[src/rtl/regfile_pkg.sv]
// Shared constants, types and helpers for the multi-port LEGv8 register file.
package regfile_pkg;

    localparam int DEFAULT_DATA_W   = 64;
    localparam int DEFAULT_NUM_REGS = 32;
    localparam int XZR_IDX          = DEFAULT_NUM_REGS - 1;

    typedef logic [4:0] reg_idx_t;

    // Ceiling log2, usable in constant expressions for address widths.
    function automatic int clog2(input int value);
        int r;
        r = 0;
        for (int v = value - 1; v > 0; v = v >> 1) begin
            r = r + 1;
        end
        return r;
    endfunction

endpackage

[src/rtl/regfile_mp_if.sv]
// Bus bundle between decode/writeback (master) and the register file (slave).
interface regfile_mp_if
    import regfile_pkg::*;
#(
    parameter int DATA_W   = DEFAULT_DATA_W,
    parameter int NUM_REGS = DEFAULT_NUM_REGS,
    parameter int NUM_RD   = 2,
    parameter int NUM_WR   = 1
);

    localparam int AW = clog2(NUM_REGS);

    logic [NUM_WR-1:0]        wr_en;
    logic [NUM_WR*AW-1:0]     wr_addr;
    logic [NUM_WR*DATA_W-1:0] wr_data;
    logic [NUM_RD-1:0]        rd_en;
    logic [NUM_RD*AW-1:0]     rd_addr;
    logic [NUM_RD*DATA_W-1:0] rd_data;
    logic [NUM_RD-1:0]        rd_busy;
    logic                     busy_set;
    logic [AW-1:0]            busy_addr;

    modport master (
        output wr_en, wr_addr, wr_data, rd_en, rd_addr, busy_set, busy_addr,
        input  rd_data, rd_busy
    );

    modport slave (
        input  wr_en, wr_addr, wr_data, rd_en, rd_addr, busy_set, busy_addr,
        output rd_data, rd_busy
    );

endinterface

[src/rtl/regfile_bypass_mux.sv]
// Resolves one read: zero register first, then the highest-priority
// same-edge write to the address, else the stored value.
module regfile_bypass_mux
    import regfile_pkg::*;
#(
    parameter int W        = DEFAULT_DATA_W,
    parameter int AW       = 5,
    parameter int NP       = 1,
    parameter int ZERO_IDX = XZR_IDX
) (
    input  logic [AW-1:0]   rd_addr,
    input  logic [NP-1:0]   wr_en,
    input  logic [NP*AW-1:0] wr_addr,
    input  logic [NP*W-1:0] wr_data,
    input  logic [W-1:0]    arr_val,
    output logic [W-1:0]    val
);

    // Later ports override earlier ones; the zero index overrides everything.
    always_comb begin
        val = arr_val;
        for (int k = 0; k < NP; k++) begin
            if (wr_en[k] && (wr_addr[k*AW +: AW] == rd_addr)) begin
                val = wr_data[k*W +: W];
            end
        end
        if (rd_addr == AW'(ZERO_IDX)) begin
            val = '0;
        end
    end

endmodule

[src/rtl/regfile_mp.sv]
// Multi-port register file: synchronous writes, registered write-first
// reads, hardwired zero register at the top index, per-register busy bits.
module regfile_mp
    import regfile_pkg::*;
#(
    parameter int DATA_W      = DEFAULT_DATA_W,
    parameter int NUM_REGS    = DEFAULT_NUM_REGS,
    parameter int NUM_RD      = 2,
    parameter int NUM_WR      = 1,
    parameter int RESET_INDEX = 1
) (
    input logic         clk,
    input logic         rst_n,
    regfile_mp_if.slave bus
);

    localparam int            AW        = clog2(NUM_REGS);
    localparam int            ZERO_IDX  = NUM_REGS - 1;
    localparam logic [AW-1:0] ZERO_ADDR = AW'(ZERO_IDX);

    logic [DATA_W-1:0]        mem_q [NUM_REGS];
    logic [DATA_W-1:0]        mem_d [NUM_REGS];
    logic [NUM_REGS-1:0]      busy_q, busy_d;
    logic [NUM_RD*DATA_W-1:0] rd_data_q, rd_data_d;
    logic [NUM_RD-1:0]        rd_busy_q, rd_busy_d;

    logic [DATA_W-1:0]        byp_data [NUM_RD];
    logic                     byp_busy [NUM_RD];

    // Busy updates look like extra write ports: writes carry 0, the load
    // marker is appended last so it takes priority over a retiring write.
    logic [NUM_WR:0]          bsy_en;
    logic [(NUM_WR+1)*AW-1:0] bsy_addr;
    logic [NUM_WR:0]          bsy_val;

    assign bsy_en   = {bus.busy_set, bus.wr_en};
    assign bsy_addr = {bus.busy_addr, bus.wr_addr};
    assign bsy_val  = {1'b1, {NUM_WR{1'b0}}};

    // Array next state: ascending port order so the highest port wins a collision.
    always_comb begin
        for (int r = 0; r < NUM_REGS; r++) begin
            mem_d[r] = mem_q[r];
        end
        for (int k = 0; k < NUM_WR; k++) begin
            if (bus.wr_en[k] && (bus.wr_addr[k*AW +: AW] != ZERO_ADDR)) begin
                mem_d[bus.wr_addr[k*AW +: AW]] = bus.wr_data[k*DATA_W +: DATA_W];
            end
        end
    end

    // Busy next state: writes retire first, then a new load re-marks its target.
    always_comb begin
        busy_d = busy_q;
        for (int k = 0; k < NUM_WR; k++) begin
            if (bus.wr_en[k]) begin
                busy_d[bus.wr_addr[k*AW +: AW]] = 1'b0;
            end
        end
        if (bus.busy_set && (bus.busy_addr != ZERO_ADDR)) begin
            busy_d[bus.busy_addr] = 1'b1;
        end
        busy_d[ZERO_IDX] = 1'b0;
    end

    for (genvar p = 0; p < NUM_RD; p++) begin : g_rd
        logic [AW-1:0] ra;
        assign ra = bus.rd_addr[p*AW +: AW];

        regfile_bypass_mux #(
            .W(DATA_W), .AW(AW), .NP(NUM_WR), .ZERO_IDX(ZERO_IDX)
        ) u_data_byp (
            .rd_addr (ra),
            .wr_en   (bus.wr_en),
            .wr_addr (bus.wr_addr),
            .wr_data (bus.wr_data),
            .arr_val (mem_q[ra]),
            .val     (byp_data[p])
        );

        regfile_bypass_mux #(
            .W(1), .AW(AW), .NP(NUM_WR + 1), .ZERO_IDX(ZERO_IDX)
        ) u_busy_byp (
            .rd_addr (ra),
            .wr_en   (bsy_en),
            .wr_addr (bsy_addr),
            .wr_data (bsy_val),
            .arr_val (busy_q[ra]),
            .val     (byp_busy[p])
        );
    end

    // Read capture: enabled ports load the bypassed value, others hold.
    always_comb begin
        rd_data_d = rd_data_q;
        rd_busy_d = rd_busy_q;
        for (int p = 0; p < NUM_RD; p++) begin
            if (bus.rd_en[p]) begin
                rd_data_d[p*DATA_W +: DATA_W] = byp_data[p];
                rd_busy_d[p]                  = byp_busy[p];
            end
        end
    end

    // All state, asynchronously reset; the array optionally resets to its own index.
    always_ff @(posedge clk or negedge rst_n) begin
        if (!rst_n) begin
            for (int r = 0; r < NUM_REGS; r++) begin
                mem_q[r] <= ((RESET_INDEX != 0) && (r != ZERO_IDX)) ? DATA_W'(r) : '0;
            end
            busy_q    <= '0;
            rd_data_q <= '0;
            rd_busy_q <= '0;
        end else begin
            for (int r = 0; r < NUM_REGS; r++) begin
                mem_q[r] <= mem_d[r];
            end
            busy_q    <= busy_d;
            rd_data_q <= rd_data_d;
            rd_busy_q <= rd_busy_d;
        end
    end

    assign bus.rd_data = rd_data_q;
    assign bus.rd_busy = rd_busy_q;

endmodule

[src/flat_wrapper.sv]
// flat-port wrapper written by rule: the top's interface ports become plain ports
module regfile_mp_flat import regfile_pkg::*;
#(
    parameter int DATA_W      = DEFAULT_DATA_W,
    parameter int NUM_REGS    = DEFAULT_NUM_REGS,
    parameter int NUM_RD      = 2,
    parameter int NUM_WR      = 1,
    parameter int RESET_INDEX = 1
)
  (clk, rst_n, bus_wr_en, bus_wr_addr, bus_wr_data, bus_rd_en, bus_rd_addr, bus_busy_set, bus_busy_addr, bus_rd_data, bus_rd_busy);
  regfile_mp_if #(.DATA_W(DATA_W), .NUM_REGS(NUM_REGS), .NUM_RD(NUM_RD), .NUM_WR(NUM_WR)) bus_i ();
  input logic clk;
  input logic rst_n;
  input wire logic [$bits(bus_i.wr_en)-1:0] bus_wr_en;
  input wire logic [$bits(bus_i.wr_addr)-1:0] bus_wr_addr;
  input wire logic [$bits(bus_i.wr_data)-1:0] bus_wr_data;
  input wire logic [$bits(bus_i.rd_en)-1:0] bus_rd_en;
  input wire logic [$bits(bus_i.rd_addr)-1:0] bus_rd_addr;
  input wire logic [$bits(bus_i.busy_set)-1:0] bus_busy_set;
  input wire logic [$bits(bus_i.busy_addr)-1:0] bus_busy_addr;
  output wire logic [$bits(bus_i.rd_data)-1:0] bus_rd_data;
  output wire logic [$bits(bus_i.rd_busy)-1:0] bus_rd_busy;
  assign bus_i.wr_en = bus_wr_en;
  assign bus_i.wr_addr = bus_wr_addr;
  assign bus_i.wr_data = bus_wr_data;
  assign bus_i.rd_en = bus_rd_en;
  assign bus_i.rd_addr = bus_rd_addr;
  assign bus_i.busy_set = bus_busy_set;
  assign bus_i.busy_addr = bus_busy_addr;
  assign bus_rd_data = bus_i.rd_data;
  assign bus_rd_busy = bus_i.rd_busy;
  regfile_mp #(.DATA_W(DATA_W), .NUM_REGS(NUM_REGS), .NUM_RD(NUM_RD), .NUM_WR(NUM_WR), .RESET_INDEX(RESET_INDEX)) u_core (.clk(clk), .rst_n(rst_n), .bus(bus_i));
endmodule
[config.mk]
export PLATFORM = asap7
export DESIGN_NAME = regfile_mp_flat
export DESIGN_NICKNAME = d
export VERILOG_FILES = /design/src/rtl/regfile_pkg.sv /design/src/rtl/regfile_mp_if.sv /design/src/rtl/regfile_bypass_mux.sv /design/src/rtl/regfile_mp.sv /design/src/flat_wrapper.sv
export SDC_FILE = /design/constraint.sdc
export NUM_CORES = 2
export LEC_CHECK = 0
export BUFFER_PORTS_ARGS = -buffer_cell BUFx2_ASAP7_75t_R
export CAP_MARGIN = 20
export CORE_UTILIZATION = 50
export CORNER = WC
export CTS_CLUSTER_SIZE = 14
export DETAILED_ROUTE_END_ITERATION = 12
export PLACE_DENSITY = 0.73
export SYNTH_ARGS = -nofsm -noshare
export SYNTH_HDL_FRONTEND = slang
export SYNTH_HIERARCHICAL = 1
export SYNTH_MINIMUM_KEEP_SIZE = 0
export SYNTH_SLANG_ARGS = --single-unit
[constraint.sdc]
# times in ps, capacitances in fF
create_clock -name clk -period 1880 [get_ports clk]
set_clock_uncertainty 5 [all_clocks]
set_input_delay 376 -clock clk [delete_from_list [all_inputs] [get_ports clk]]
set_output_delay 376 -clock clk [all_outputs]
set_load 2 [all_outputs]
==> out/qor.yml <==
portBuffers: 219
drt-total-wl_um: 61300
core_um2: 3930
cap_violations: 0
cts_setup_buffers: 0
yosysSeqAreaShare: 0.412
ir_drop_v: 0.00108
ant_nets: 0
die_h_um: 64.8
cts_buffers: 175
arrival_ps: 1246
reg2reg_slack_ps: 1372
start_kind: "input pin"
yosys.area_share.xor_xnor: 0.00135
grt_pass1_wl_um: 85200
drt_iter0_drc: 5380
cts-root-buf: "BUFx16f"
num-fill-cells: 19700
drive_gt1_frac: 0.223
h-tree-depth: 4
synth_common_cells: "AO21x1, DFFASRHQNx1, NOR2x1"
cp.required_ps: 2028
grt_remaining_overflow: 0
ys_ff_latch: 2145
synth_fa_ha_area_frac: 0
synth_top_area_frac: 0.412
ys.flop_type: "DFFASRHQNx1"
setup_viol: 0
outcome: "finished with violations"
firstDrtPassIters: 6
tns_ps: 0
viasPerCell: 9.21
async_flop_share: 1.00
routabilityCongestion: 0.601
worst_pin_slew_ps: 321
finalCritPeriodShare: 0.584
path_class: "in -> reg"
vias: 156000
insertion_delay_ps: 179
die_w_um: 64.8
synth_comb_area_leader: "compound AO/OA/AOI/OAI gates"
die_area_um2: 4200
syn_inst: 15000
worst_slack_ps: 782
synth.avg_cell_area_um2: 0.132
drc: 0
cp-end-kind: "flip-flop"
ios: 220
start_util: 0.502
antennaDiodeCount: 0
synthesis.area_um2: 1970
cts_resized: 0
p_total_mw: 3.76
grt_pass1_vias: 128000
synth_most_common_cell: "AO21x1"
violations: "max-slew violations"
place_area_um2: 2010
dp_hpwl_um: 35500
p_leak_nw: 18300
routedWlPerCell_um: 3.62
grt_use_total: 0.168
yosys_warnings: 37
area_growth_pct: 6.01
power_density_nw_per_um2: 1800
clkTransAtPathRegs_ps: 17
ys_types: 45
dp.cells: 16700
final_max_slew_viol_count: 8
hold_violations: 0
max_freq_mhz: 911
synth_area_leaders: "DFFASRHQNx1, AO21x1, OA211x2, NOR2x1, NAND2x1"
grt_start_max_net_pins: 87
period_needed_ps: 1098
rsz0062_at_grt: "no"
cts_max_path_buffers: 4
fin_cells: 16900
final_nets: 16300
relSlewSlack: -0.00245
yosys.area_share.simple: 0.224
num_rows: 232
cts_hold_buf: 0
pre_cts_slack_ps: 665
cp_max_fo: 83
cts_tree: "done"
post-route-cell-area_um2: 2090
min_path_type: "reg -> reg"
synth_compound_area_frac: 0.273
clock-sinks: 2145
synth_area_leader_cell: "DFFASRHQNx1"
-- logic make-up (layout without fill, tap and decap cells) --
| kind of cell | after synthesis | count (layout) |
|---|---|---|
| AOI/OAI and AO/OA | 5153 | 5153 |
| and+or+nand+nor | 4939 | 4939 |
| buffers and inverters | 2719 | 1815 |
| DFF | 2145 | 2145 |
| xor gates and xnor gates | 16 | 16 |
| other | 2 | 2149 |
-- metal layers --
| layer | routed length [um] | up-vias | track usage |
|---|---|---|---|
| M3 | 29300 | 16600 | 0.340 |
| M2 | 17800 | 86500 | 0.391 |
| M5 | 1820 | 56 | 0.0304 |
| M4 | 12300 | 1430 | 0.0623 |
| M6 | 54 | 7 | 0.000132 |
| M7 | 21 | - | 0.000484 |
| M1 | - | 51300 | - |
-- through the flow --
step           hold slack (ps)  utilization
3_3_place_gp              78.4        0.511
2_1_floorplan             75.4            -
5_1_grt                   80.8        0.532
6_report                  79.2        0.532
3_5_place_dp              78.6        0.511
4_1_cts                   79.4        0.531
-- cell type report --
class	count	area, um2	share of cell area
Sequential cell	2145	813	0.389
Clock buffer	180	76.4	0.0366
Multi-Input combinational cell	10100	982	0.470
Timing Repair Buffer	581	55.5	0.0266
Tie cell	2149	94.0	0.0450
Tap cell	698	20.4	0.00974
Inverter	1045	46.5	0.0222
Clock inverter	9	1.95	0.000935
-- report_power, final --
part | switching [mW] | internal (mW)
Sequential | 0.254 | 1.30
Clock | 0.409 | 0.731
Combinational | 0.476 | 0.573
-- critical path: stages --
cell     delay [ps]
BUFx8            48
BUFx5            93
BUFx6f          111
BUFx3           153
NAND2x1          31
OA211x2          67
OA21x2           39
OR4x1            60
AO32x1           47
AND2x2           32
AO21x2           36
AO21x1           32
-- flip-flops by register name (all words and copies together), names as in the netlist --
signal / count
u_core/mem_q: 1984
u_core/bus.rd_data: 128
u_core/bus.rd_busy: 2
u_core/busy_q: 31
-- cells in the final DEF (no fill, tap or decap), types with 20 or more instances in the layout --
master and count:
DFFASRHQNx1 2145, BUFx5 133, OA211x2 1680, AO21x2 120, OR2x2 257, AND3x1 88, AO221x1 24, OR3x1 279
BUFx16f 20, BUFx24 163, BUFx6f 53, AOI21x1 127, OA21x2 395, AO21x1 2363, OAI22x1 143, BUFx2 295
TIEHIx1 2147, AND2x2 332, NOR2x1 2120, AO32x1 123, AND5x1 132, BUFx3 86, OR4x1 242, AOI211x1 122
NAND2x1 1472, INVx1 1032
-- worst paths after layout --
kind	startpoint	end	cells after the start
setup / recovery	bus_rd_addr[5]	u_core/bus.rd_data[79]	12
hold / removal	u_core/busy_q[12]	u_core/busy_q[12]	1
setup reg to reg	u_core/mem_q[638]	u_core/bus.rd_data[62]	10
hold reg to reg	u_core/busy_q[12]	u_core/busy_q[12]	1
max in group asynchronous	rst_n	u_core/mem_q[1649]	5
min in group asynchronous	rst_n	u_core/mem_q[1102]	1
Note: power is estimated with default switching activity, not from simulation.
